==> src/rtl/nrisc_pkg.sv <==
// nrisc_pkg: shared opcodes, FSM state encoding and default widths
package nrisc_pkg;
  localparam int DATA_W_DEF = 8;
  localparam int ADDR_W_DEF = 8;
  localparam int NREGS = 8;
  typedef enum logic [1:0] {FETCH = 2'd0, EXEC = 2'd1, MEM = 2'd2} state_t;
  typedef enum logic [1:0] {OP_ADD = 2'b00, OP_SUB = 2'b01, OP_LDST = 2'b10, OP_BZ = 2'b11} op_t;
endpackage

==> src/rtl/banco_registradores_p.sv <==
// banco_registradores_p: eight-entry register file, two async reads, one sync write
module banco_registradores_p
  import nrisc_pkg::*;
#(
  parameter int DATA_W = DATA_W_DEF
) (
  input  logic              i_clk,
  input  logic              i_rst_n,
  input  logic              i_we,
  input  logic [2:0]        i_wa,
  input  logic [DATA_W-1:0] i_wd,
  input  logic [2:0]        i_ra,
  input  logic [2:0]        i_rb,
  output logic [DATA_W-1:0] o_rda,
  output logic [DATA_W-1:0] o_rdb
);
  logic [DATA_W-1:0] r_regs [NREGS];
  // write port, cleared asynchronously on reset
  always_ff @(posedge i_clk or negedge i_rst_n)
    if (!i_rst_n) r_regs <= '{default: '0};
    else if (i_we) r_regs[i_wa] <= i_wd;
  assign o_rda = r_regs[i_ra];
  assign o_rdb = r_regs[i_rb];
endmodule

==> src/rtl/nrisc_multiciclo.sv <==
// nrisc_multiciclo: multicycle 8-bit-instruction RISC core with fetch/exec/mem FSM
module nrisc_multiciclo
  import nrisc_pkg::*;
#(
  parameter int DATA_W = DATA_W_DEF,
  parameter int ADDR_W = ADDR_W_DEF
) (
  input  logic              Clock,
  input  logic              Reset,
  output logic              InstrReq,
  output logic [ADDR_W-1:0] InstrAddr,
  input  logic              InstrValid,
  input  logic [7:0]        InstrData,
  output logic              DataReq,
  output logic              DataWe,
  output logic [ADDR_W-1:0] DataAddr,
  output logic [DATA_W-1:0] DataWdata,
  input  logic              DataReady,
  input  logic [DATA_W-1:0] DataRdata,
  output logic [ADDR_W-1:0] PCOut,
  output logic [31:0]       InstrCount
);
  state_t r_state, w_next;
  logic [7:0] r_ir;
  logic [ADDR_W-1:0] r_pc, w_pc1, w_br;
  logic r_z;
  op_t w_op;
  logic [2:0] w_a, w_b, w_ra, w_wa;
  logic [DATA_W-1:0] w_rda, w_rdb, w_alu, w_wd;
  logic w_ldst, w_alu_op, w_mem_done, w_retire, w_we;

  assign w_op = op_t'(r_ir[7:6]);
  assign w_a = r_ir[5:3];
  assign w_b = r_ir[2:0];
  assign w_ldst = w_op == OP_LDST;
  assign w_alu_op = w_op == OP_ADD || w_op == OP_SUB;
  // loads and stores only reach r0..r3 through the low two bits of a
  assign w_ra = w_ldst ? {1'b0, w_a[1:0]} : w_a;
  assign w_alu = w_op == OP_SUB ? w_rda - w_rdb : w_rda + w_rdb;
  assign w_mem_done = r_state == MEM && DataReady;
  assign w_retire = (r_state == EXEC && !w_ldst) || w_mem_done;
  assign w_we = (r_state == EXEC && w_alu_op) || (w_mem_done && !DataWe);
  assign w_wa = w_mem_done ? {1'b0, w_a[1:0]} : w_a;
  assign w_wd = w_mem_done ? DataRdata : w_alu;
  assign w_pc1 = r_pc + ADDR_W'(1);
  assign w_br = w_pc1 + ADDR_W'($signed(r_ir[5:0]));
  assign InstrAddr = r_pc;
  assign PCOut = r_pc;

  banco_registradores_p #(.DATA_W(DATA_W)) u_regs (
    .i_clk(Clock), .i_rst_n(Reset), .i_we(w_we), .i_wa(w_wa), .i_wd(w_wd),
    .i_ra(w_ra), .i_rb(w_b), .o_rda(w_rda), .o_rdb(w_rdb)
  );

  // FSM state register
  always_ff @(posedge Clock or negedge Reset)
    if (!Reset) r_state <= FETCH;
    else r_state <= w_next;

  // next state: wait on the fetch/data handshakes, memory ops take the MEM detour
  always_comb begin
    w_next = r_state == FETCH ? (InstrValid ? EXEC : FETCH) :
             r_state == EXEC  ? (w_ldst ? MEM : FETCH) :
             r_state == MEM   ? (DataReady ? FETCH : MEM) : FETCH;
  end

  // request strobes; fetch request is masked while reset is held
  always_comb begin
    InstrReq = Reset && r_state == FETCH;
    DataReq = r_state == MEM;
  end

  // datapath registers: IR, PC, Z flag, data-port latches and retire counter
  always_ff @(posedge Clock or negedge Reset)
    if (!Reset) begin
      r_ir <= '0;
      r_pc <= '0;
      r_z <= 1'b0;
      DataWe <= 1'b0;
      DataAddr <= '0;
      DataWdata <= '0;
      InstrCount <= '0;
    end else begin
      if (r_state == FETCH && InstrValid) r_ir <= InstrData;
      if (r_state == EXEC) begin
        if (w_ldst) begin
          DataWe <= w_a[2];
          DataAddr <= ADDR_W'(w_rdb);
          DataWdata <= w_rda;
        end else if (w_op == OP_BZ) r_pc <= r_z ? w_br : w_pc1;
        else begin
          r_pc <= w_pc1;
          r_z <= w_alu == '0;
        end
      end
      if (w_mem_done) r_pc <= w_pc1;
      if (w_retire) InstrCount <= InstrCount + 32'd1;
    end
endmodule

==> config.mk <==
export PLATFORM = ihp-sg13g2
export DESIGN_NAME = nrisc_multiciclo
export DESIGN_NICKNAME = d
export VERILOG_FILES = /design/src/rtl/nrisc_pkg.sv /design/src/rtl/banco_registradores_p.sv /design/src/rtl/nrisc_multiciclo.sv
export SDC_FILE = /design/constraint.sdc
export NUM_CORES = 1
export LEC_CHECK = 0
export CORE_MARGIN = 17
export CORE_UTILIZATION = 45
export DETAILED_ROUTE_END_ITERATION = 8
export DONT_BUFFER_PORTS = 1
export GPL_TIMING_DRIVEN = 0
export REMOVE_ABC_BUFFERS = 1
export SYNTH_ARGS = -nofsm -noshare
export SYNTH_HDL_FRONTEND = slang
export SYNTH_SLANG_ARGS = --single-unit
==> constraint.sdc <==
create_clock -name Clock -period 4.75 [get_ports Clock]
set_input_delay 0.2375 -clock Clock [delete_from_list [all_inputs] [get_ports Clock]]
set_output_delay 0.2375 -clock Clock [all_outputs]
set_load 0.1 [all_outputs]
==> key figures, run 1 <==
Status
  • Outcome: complete, but fails checks
  • Failing checks: negative hold slack, max-fanout violations

Logic synthesis
  • Gate count of the mapped netlist: about 600
  • Synth cell types: 33
  • Synthesized area: 13000 um2
  • Top_reg_cell synth: dfrbpq_1
  • Yosys reg bits: 132
  • Mapped Avg Cell Area: approximately 21 um2
  • Sequential area share after synthesis: around half
  • Synthesis Warnings: 1

Final layout
  • Area growth syn-to-layout: 10.8%
  • FF/Latch Area: about 6500 um2
  • # fillers: 1442
  • Commonest non-fill, non-tap cell in the layout: dfrbpq_1
  • Diode count: 0
  • Layout cell share with drive strength beyond 1: 8.56%
  • Most frequent cells in the layout: dfrbpq_1, mux2_1, nand2_1, xnor2_1, o21ai_1
  • Fin nets: roughly 670
  • Area of the multi-input gates: approximately 6000 um2

Clock tree
  • Depth of the CTS H-tree: 5
  • Clk buf depth: 3
  • CTS tree: built
  • CTS buffer count: 49
  • Worst skew pair latency: 0.36 ns
  • Clock root buffer: buf_8
  • Worst-path clk slew: 0.02 ns
  • PostCTS Resize Cnt: 0
  • Post CTS Setup Buffer Count: 0
  • Num Clock Sinks: roughly 130

STA
  • Worst slew pin tran: 1.13 ns
  • Fin. Hold Viols: 41
  • RSZ-0062 raised after global routing: no
  • Fmax: slightly above 0.3 GHz
  • Tmin final: roughly 3.2 ns
  • Max-fanout violation count: 1
  • Max-slew violation count: 0
  • Final setup fails: 0
  • Slew margin rel.: a little under three fifths
  • Final period util: 68.0%
  • TNS Setup: 0 ns
  • Worst clock skew: 0.00801 ns
  • WHS: -0.0177 ns

Routing
  • Routed Antenna Nets: 0
  • Vias per Instance: between 7 and 8
  • Routed wl Metal3: about 10 mm
  • Initial drt markers: around 300
  • Metal4 Wirelength: around 700 um
  • Pre-antenna DRT Iters: 4
  • DRT Metal2 WL: around 13 mm
  • DRC Markers: 0
  • Per-cell routed wire length: about 36 um
  • Routed WL: about 24 mm
  • Vias: between 4000 and 5000

Critical path
  • Kind of cell adding the most delay to the critical path: buffers and inverters
  • Worst setup EP type: register
  • CP most frequent cell: buf_1
  • Max stage delay on crit path: 0.35 ns
  • CP cell instances: buf_1 -> buf_1 -> buf_1 -> mux4_1 -> mux2_1 -> buf_1 -> nor3_1 -> nor2_1 -> xnor2_1 -> a221oi_1 -> o21ai_1 -> o21ai_1 -> xnor2_1 -> o21ai_1 -> mux2_1
  • Arrival time at the worst endpoint: about 3.5 ns
  • CP startpoint kind: register
  • Worst Path Required: between 4 and 5 ns
  • Critical path type: register to register
  • Critical path buffers and inverters: 4
  • CP max FO: 8
  • Slowest-stage cell, CP: o21ai_1

Die
  • Tap cells: 0
  • Initial Util: between 40% and 50%
  • # IOs: just under 90
  • Die W: just over 200 um
  • Die Y-Extent: 204 um
  • DIE AREA: between 40000 and 50000 um2
  • # rows: 44
  • Core Area: 28300 um2

Placement
  • DP Wirelength: 16.6 mm
  • Port Buffers: 0
  • GPL Wtd Cong: 0.452

Global route
  • GRT Total Usage: between 7 and 8%
  • Largest net degree at the start of global routing: 132
  • Initial antenna violation count: 0
  • Vias in the first global route: 4867
  • Global-route wire length before repair: roughly 36 mm
  • Grt total ovfl: 0

Pwr
  • Max rail drop VDD: 0.00451 V
  • PwrDens: about 470 nW/um2
  • Total power: between 6 and 7 mW
  • Leak: between 900 and 1000 nW

Hold path
  • Hold Crit Class: input port to async pin

Flow run
  • Max cap viols: 0
[report_power, final]
part	internal, mW	switching [mW]
sequential	2.04	0.675
combinational	1.16	1.50
clock	0.998	0.395
total	4.20	2.57
[worst reg2reg max path, stage delays in order (launching register included)]
cell and delay [ns]:
dfrbpq_1 0.17, buf_1 0.17, buf_1 0.26, buf_1 0.28, mux4_1 0.29, mux2_1 0.17, buf_1 0.17, nor3_1 0.17
nor2_1 0.07, xnor2_1 0.18, a221oi_1 0.26, o21ai_1 0.11, o21ai_1 0.12, xnor2_1 0.15, o21ai_1 0.35, mux2_1 0.18
[stage by stage]
step / setup WS, ns / instances / util, % / instance area (um2)
floorplan: 2.17 / 560 / - / 12500
global placement: 1.64 / 560 / 44.3 / 12500
detailed placement: 1.55 / 590 / 45.1 / 12700
CTS: 1.52 / 654 / 51.1 / 14400
global route: 1.25 / 654 / 51.1 / 14400
finish: 1.52 / 654 / 51.1 / 14400
[layout make-up]
type                            count  area share, %
Timing Repair Buffer               41           2.75
Clock buffer                       49           10.4
Multi-Input combinational cell    414           41.4
Inverter                           14          0.528
Clock inverter                      4          0.151
Sequential cell                   132           44.8
[cells in the mapped netlist (6+ instances only)]
library cell,count,area [um2]
buf_1,36,261
mux4_1,30,1140
nor2b_1,6,54.4
xnor2_1,40,581
nand4_1,8,87.1
nor3_1,11,99.8
a21oi_1,20,181
o21ai_1,37,336
inv_1,14,76.2
and2_1,14,127
mux2_1,108,1960
nand3_1,11,99.8
nand2_1,40,290
nand2b_1,10,90.7
xor2_1,23,334
dfrbpq_1,132,6470
nor2_1,24,174
buf_2,7,63.5
[timing repair]
item	4_1_cts	5_1_grt
hold endpoints to repair	13	0
hold buffers	11	0
endpoints found under the setup margin	0	0
[state kept, by name (all words and copies together), names as in the netlist]
register and flops:
DataWdata 8, InstrAddr 8, DataWe 1, r_ir 8, InstrCount 32, r_z 1, r_state 2, DataAddr 8
u_regs.r_regs 64
[worst paths after layout]
kind / slack, ns / from / cells after the start / end
worst max-delay path: 1.52 / r_ir[0]$_DFFE_PN0P_ / 15 / u_regs.r_regs[45]$_DFFE_PN0P_
worst min-delay path: -0.02 / Reset / 0 / InstrCount[7]$_DFFE_PN0P_
worst max register to register: 1.52 / r_ir[0]$_DFFE_PN0P_ / 15 / u_regs.r_regs[45]$_DFFE_PN0P_
worst min register to register: 0.30 / u_regs.r_regs[39]$_DFFE_PN0P_ / 2 / u_regs.r_regs[39]$_DFFE_PN0P_
max in group asynchronous: 4.32 / Reset / 1 / InstrCount[10]$_DFFE_PN0P_
min in group Clock: 0.05 / DataRdata[7] / 2 / u_regs.r_regs[47]$_DFFE_PN0P_
[cell families after synthesis]
| family | after synthesis | share of synthesized area (%) |
|---|---|---|
| AO/OA/AOI/OAI | 63 | 4.61 |
| XOR/XNOR | 63 | 7.01 |
| buffers and inverters | 67 | 4.54 |
| flip-flops | 132 | 49.6 |
| multiplexers | 138 | 23.8 |
| AND/OR/NAND/NOR | 150 | 10.4 |
[layer usage]
metal,vias up,global-route usage [%],part of all wire (%)
Metal1,2376,-,-
Metal2,2273,19.4,54
Metal3,126,12.0,43
Metal4,0,0,3.0
Metal5,-,0,0
No activity file was read; power rests on OpenSTA's default activity.
==> run 2, diff against run 1 <==
==> constraint.sdc (replaced) <==
create_clock -name Clock -period 3.4 [get_ports Clock]
set_input_delay 0.17 -clock Clock [delete_from_list [all_inputs] [get_ports Clock]]
set_output_delay 0.17 -clock Clock [all_outputs]
set_load 0.1 [all_outputs]
==> run 2 against run 1 <==
The run still ends with negative hold slack, max-fanout violations unresolved; wire length rose by 1.9%; flip-flop and latch count is the same; clock power rose by 40%; final cell count grew 1.7%; die area stayed put; design area is 0.70% higher; highest routed layer unchanged.
==> key figures, run 2 (synthesis gave the netlist of run 1 again) <==
Status
  • Outcome: complete, but fails checks
  • Failing checks: negative hold slack, max-fanout violations

Global route
  • Initial antenna violation count: 0
  • Grt total ovfl: 0
  • GRT Total Usage: ~7.7%
  • Global-route wire length before repair: between 30 and 40 mm
  • Largest net degree at the start of global routing: 80
  • Vias in the first global route: approximately 5000

Placement
  • Port Buffers: 0
  • DP Wirelength: 16.6 mm
  • GPL Wtd Cong: 0.452
  • Cells after DPL: 590

Die
  • # IOs: slightly below 90
  • Die W: roughly 200 um
  • Die Y-Extent: 204 um
  • DIE AREA: 41700 um2
  • Core Area: approximately 28000 um2
  • Initial Util: between 40% and 50%
  • Tap cells: 0
  • # rows: 44

Final layout
  • Area growth syn-to-layout: 11.6%
  • Most frequent cells in the layout: dfrbpq_1, mux2_1, nand2_1, xnor2_1
  • Non-Filler Instances: 665
  • Max reg flops: 64
  • Commonest non-fill, non-tap cell in the layout: dfrbpq_1
  • # fillers: roughly 1400
  • Largest reg by FF count: u_regs.r_regs
  • FF/Latch Area: around 6500 um2
  • Area of the multi-input gates: around 6000 um2
  • Fin nets: slightly below 700
  • Diode count: 0
  • Layout cell share with drive strength beyond 1: ~8.7%
  • Largest registers: u_regs.r_regs x64, InstrCount x32

Pwr
  • Max rail drop VDD: between 0.006 and 0.007 V
  • PwrDens: 655 nW/um2
  • Total power: about 9.5 mW
  • Leak: between 900 and 1000 nW

Critical path
  • CP cell instances: buf_1 -> buf_1 -> buf_2 -> mux4_1 -> mux2_1 -> buf_1 -> nor3_1 -> nor2_1 -> xnor2_1 -> a221oi_1 -> nor2_1 -> xnor2_1 -> o21ai_1 -> mux2_1
  • CP startpoint kind: register
  • Critical path type: register to register
  • CP max FO: 8
  • Max stage delay on crit path: roughly 0.38 ns
  • Slowest-stage cell, CP: o21ai_1
  • Worst R2R Path Depth: 14
  • Worst setup EP type: register
  • Worst Path Required: roughly 3.6 ns
  • CP most frequent cell: buf_1
  • Arrival time at the worst endpoint: between 3 and 4 ns

Routing
  • DRT Metal2 WL: ~13 mm
  • Metal4 Wirelength: ~940 um
  • Per-cell routed wire length: ~36 um
  • Routed Antenna Nets: 0
  • Routed WL: around 24 mm
  • DRC Markers: 0
  • Vias per Instance: between 7 and 8
  • Initial drt markers: between 300 and 400
  • Pre-antenna DRT Iters: 4
  • Vias: approximately 4900
  • Routed wl Metal3: ~11 mm

STA
  • WHS: -0.0632 ns
  • Worst clock skew: a little under 0.009 ns
  • Slew margin rel.: about 56%
  • Fmax: roughly 0.33 GHz
  • TNS Setup: 0 ns
  • Fin. Hold Viols: 76
  • Max-fanout violation count: 1
  • Max-slew violation count: 0
  • Worst slew pin tran: ~1.1 ns
  • Tmin final: approximately 3.1 ns
  • Final setup fails: 0
  • Final period util: 90.4%
  • RSZ-0062 raised after global routing: no

Hold path
  • Hold Crit Class: input port to async pin

Clock tree
  • Num Clock Sinks: approximately 130
  • Clk buf depth: 3
  • Depth of the CTS H-tree: 5
  • Worst skew pair latency: 0.37 ns
  • Worst-path clk slew: roughly 0.030 ns
  • CTS tree: built
  • CTS buffer count: between 40 and 50
  • Clock root buffer: buf_8

Flow run
  • Max cap viols: 0
run 2: metal layers:
layer / global-route usage, % / part of all wire (%) / vias to the layer above
Metal3: 12.2 / 44 / 133
Metal1: - / - / 2399
Metal5: 0 / 0 / -
Metal2: 19.4 / 52 / 2320
Metal4: 0 / 3.9 / 0
run 2: cell type report:
| cell class | instances | share of cell area, % |
|---|---|---|
| Clock buffer | 49 | 10.3 |
| Clock inverter | 4 | 0.150 |
| Inverter | 14 | 0.524 |
| Multi-Input combinational cell | 414 | 41.1 |
| Sequential cell | 132 | 44.5 |
| Timing Repair Buffer | 52 | 3.43 |
run 2: repair_timing:
| item | CTS | global route |
|---|---|---|
| resized for setup | 0 | 1 |
| endpoints found under the hold margin | 67 | 0 |
| setup buffers | 0 | 1 |
| endpoints found under the setup margin | 0 | 24 |
| hold buffers | 13 | 0 |
run 2: critical path: cells and delay by family, from the launching register on:
family | cells | cell delay [ns]
multiplexers | 3 | 0.62
AND/OR/NAND/NOR | 3 | 0.34
AO/OA/AOI/OAI | 2 | 0.64
flip-flops | 1 | 0.17
buffers and inverters | 4 | 0.81
XOR/XNOR | 2 | 0.36
run 2: power by group:
part | internal, mW | switching (mW)
logic | 1.66 | 2.12
clock network | 1.40 | 0.555
registers | 2.85 | 0.941
total | 5.90 | 3.62
run 2: worst paths after layout:
check	startpoint	end	slack, ns
min	Reset	u_regs.r_regs[7]$_DFFE_PN0P_	-0.06
max	r_ir[0]$_DFFE_PN0P_	u_regs.r_regs[4]$_DFFE_PN0P_	0.33
max reg2reg	r_ir[0]$_DFFE_PN0P_	u_regs.r_regs[4]$_DFFE_PN0P_	0.33
min in group Clock	DataRdata[6]	u_regs.r_regs[46]$_DFFE_PN0P_	0.09
min reg2reg	u_regs.r_regs[39]$_DFFE_PN0P_	u_regs.r_regs[39]$_DFFE_PN0P_	0.30
max in group asynchronous	Reset	InstrAddr[0]$_DFFE_PN0P_	2.54
run 2: stage by stage:
| step | instance area, um2 | util [%] | setup WS [ns] | hold WS, ns |
|---|---|---|---|---|
| floorplan | 12500 | - | 0.823 | 0.267 |
| global placement | 12500 | 44.3 | 0.294 | 0.292 |
| detailed placement | 12700 | 45.1 | 0.196 | 0.276 |
| CTS | 14500 | 51.2 | 0.172 | 0.0515 |
| global route | 14500 | 51.5 | 0.0306 | 0.0509 |
| finish | 14500 | 51.5 | 0.327 | -0.0632 |
==> run 3, diff against run 2 <==
--- a/config.mk
+++ b/config.mk
@@ -10,6 +10,8 @@
 export DETAILED_ROUTE_END_ITERATION = 8
 export DONT_BUFFER_PORTS = 1
 export GPL_TIMING_DRIVEN = 0
+export MAX_ROUTING_LAYER = Metal4
+export PLACE_DENSITY = 0.66
 export REMOVE_ABC_BUFFERS = 1
 export SYNTH_ARGS = -nofsm -noshare
 export SYNTH_HDL_FRONTEND = slang
==> run 3 against run 2 <==
The run still ends with negative hold slack, max-fanout violations unresolved; non-clock buffer count up 6; critical endpoint is now u_regs.r_regs[39]$_DFFE_PN0P_; critical path type unchanged; critical path depth unchanged; fmax down 2.7%; clock skew down 0.00098 ns.
==> key figures, run 3 (synthesis gave the netlist of run 1 again) <==
Critical path
  • CP most frequent cell: buf_1
  • Worst Path Required: about 3.6 ns
  • CP max FO: 8
  • Max stage delay on crit path: 0.36 ns
  • Slowest-stage cell, CP: buf_1
  • Critical path buffers and inverters: 3
  • Critical path type: register to register
  • CP startpoint kind: register
  • Arrival time at the worst endpoint: 3.39 ns
  • CP cell instances: buf_1 -> buf_1 -> mux4_1 -> mux2_1 -> buf_1 -> nor3_1 -> nor2_1 -> xnor2_1 -> a221oi_1 -> a221oi_1 -> or3_1 -> and4_1 -> nor2_2 -> o21ai_1
  • Worst setup EP type: register
  • Kind of cell adding the most delay to the critical path: simple AND/OR/NAND/NOR gates

Routing
  • Routed Antenna Nets: 0
  • Vias per Instance: 7.19
  • Routed wl Metal3: approximately 11 mm
  • Vias: between 4000 and 5000
  • Metal4 Wirelength: approximately 460 um
  • Per-cell routed wire length: between 30 and 40 um
  • DRC Markers: 0
  • Initial drt markers: 221
  • Routed WL: between 20 and 25 mm
  • Pre-antenna DRT Iters: 4
  • DRT Metal2 WL: roughly 13 mm

STA
  • Slew margin rel.: between 50 and 60%
  • Tmin final: between 3 and 4 ns
  • Final period util: between 90% and 100%
  • Max-slew violation count: 0
  • Final setup fails: 0
  • Worst slew pin tran: just over 1 ns
  • RSZ-0062 raised after global routing: no
  • TNS Setup: 0 ns
  • Worst clock skew: around 0.0078 ns
  • WHS: -0.0710 ns
  • Max-fanout violation count: 1
  • Fmax: between 0.3 and 0.4 GHz
  • Fin. Hold Viols: 59

Clock tree
  • Num Clock Sinks: ~130
  • Depth of the CTS H-tree: 5
  • CTS buffer count: between 40 and 50
  • Clk buf depth: 3
  • Worst skew pair latency: ~0.37 ns
  • CTS tree: built
  • Worst-path clk slew: around 0.020 ns
  • Clock root buffer: buf_8

Final layout
  • Most frequent cells in the layout: dfrbpq_1, mux2_1, buf_1
  • Area growth syn-to-layout: 12.0%
  • # fillers: between 1000 and 1500
  • Final core occ: roughly half
  • Layout cell share with drive strength beyond 1: under 10%
  • Diode count: 0
  • Largest reg by FF count: u_regs.r_regs
  • Fin nets: approximately 700
  • Non-Filler Instances: roughly 670
  • Max reg flops: 64
  • Largest registers: u_regs.r_regs x64, InstrCount x32
  • Commonest non-fill, non-tap cell in the layout: dfrbpq_1

Placement
  • GPL Wtd Cong: 0.565
  • DP Wirelength: ~17 mm
  • Port Buffers: 0
  • Cells after DPL: 591

Pwr
  • Max rail drop VDD: 0.00525 V
  • PwrDens: ~660 nW/um2
  • Leak: ~1000 nW

Status
  • Failing checks: negative hold slack, max-fanout violations
  • Outcome: complete, but fails checks

Global route
  • GRT Total Usage: 11.0%
  • Grt total ovfl: 0
  • Initial antenna violation count: 0
  • Global-route wire length before repair: between 30 and 40 mm
  • Largest net degree at the start of global routing: 70
  • Vias in the first global route: slightly above 5000

Die
  • Core Area: ~28000 um2
  • # IOs: 87
  • Die Y-Extent: around 200 um
  • DIE AREA: between 40000 and 50000 um2
  • # rows: 44
  • Initial Util: 46.1%
  • Tap cells: 0
  • Die W: slightly above 200 um

Flow run
  • Max cap viols: 0

Hold path
  • Hold Crit Class: input port to async pin
## run 3: changes by cell type in the layout (fill, tap and decap cells not counted)
cell / previous run / this run
buf_1: 37 / 42
buf_2: 2 / 1
buf_4: 0 / 1
dlygate4sd3_1: 13 / 14
## run 3: stage by stage
step	power [mW]	worst slack, ns	hold slack, ns	area (um2)
after detailed placement	7.52	0.168	0.274	12700
after global routing	10.1	0.00992	0.00468	14600
after floorplan	6.57	0.823	0.267	12500
after CTS	9.54	0.153	0.00296	14500
final	9.62	0.243	-0.0710	14600
after global placement	7.38	0.220	0.287	12500
## run 3: final cells by class
cell class / count / area [um2] / share of cell area [%]
repair buffers: 58 / 557 / 3.81
clock buffers: 49 / 1500 / 10.3
clock inverters: 4 / 21.8 / 0.149
inverters: 14 / 76.2 / 0.522
multi-input cells: 414 / 5980 / 40.9
flip-flops and latches: 132 / 6470 / 44.3
## run 3: where the power goes
group	total, mW	internal, mW	switching, mW
Combinational	3.85	1.69	2.16
Sequential	3.81	2.85	0.956
Clock	1.96	1.40	0.568
Total	9.62	5.94	3.68
## run 3: what timing repair did
action,in CTS,in global routing
resized for setup,0,1
setup buffers,0,1
hold buffers,13,1
endpoints found under the setup margin,0,8
endpoints found under the hold margin,83,1
## run 3: final timing paths
kind	from	end	slack, ns	depth (start not counted)
min reg2reg	u_regs.r_regs[63]$_DFFE_PN0P_	u_regs.r_regs[63]$_DFFE_PN0P_	0.31	2
max in group asynchronous	Reset	InstrCount[10]$_DFFE_PN0P_	2.14	5
min in group Clock	DataRdata[6]	u_regs.r_regs[38]$_DFFE_PN0P_	0.08	2
min	Reset	DataWe$_DFFE_PN0P_	-0.07	0
max	r_ir[0]$_DFFE_PN0P_	u_regs.r_regs[39]$_DFFE_PN0P_	0.24	14
max reg2reg	r_ir[0]$_DFFE_PN0P_	u_regs.r_regs[39]$_DFFE_PN0P_	0.24	14
## run 3: worst register-to-register path, stage delays in order (launching register included)
cell	delay, ns
dfrbpq_1	0.17
buf_1	0.21
buf_1	0.36
mux4_1	0.33
mux2_1	0.18
buf_1	0.16
nor3_1	0.19
nor2_1	0.08
xnor2_1	0.22
a221oi_1	0.21
a221oi_1	0.29
or3_1	0.19
and4_1	0.25
nor2_2	0.10
o21ai_1	0.10
## run 3: layer usage
metal / vias up / track usage, % / share of wire, %
Metal4: 0 / 0.159 / 1.8
Metal3: 100 / 12.5 / 44
Metal1: 2415 / - / -
Metal5: - / - / 0
Metal2: 2311 / 20.0 / 54
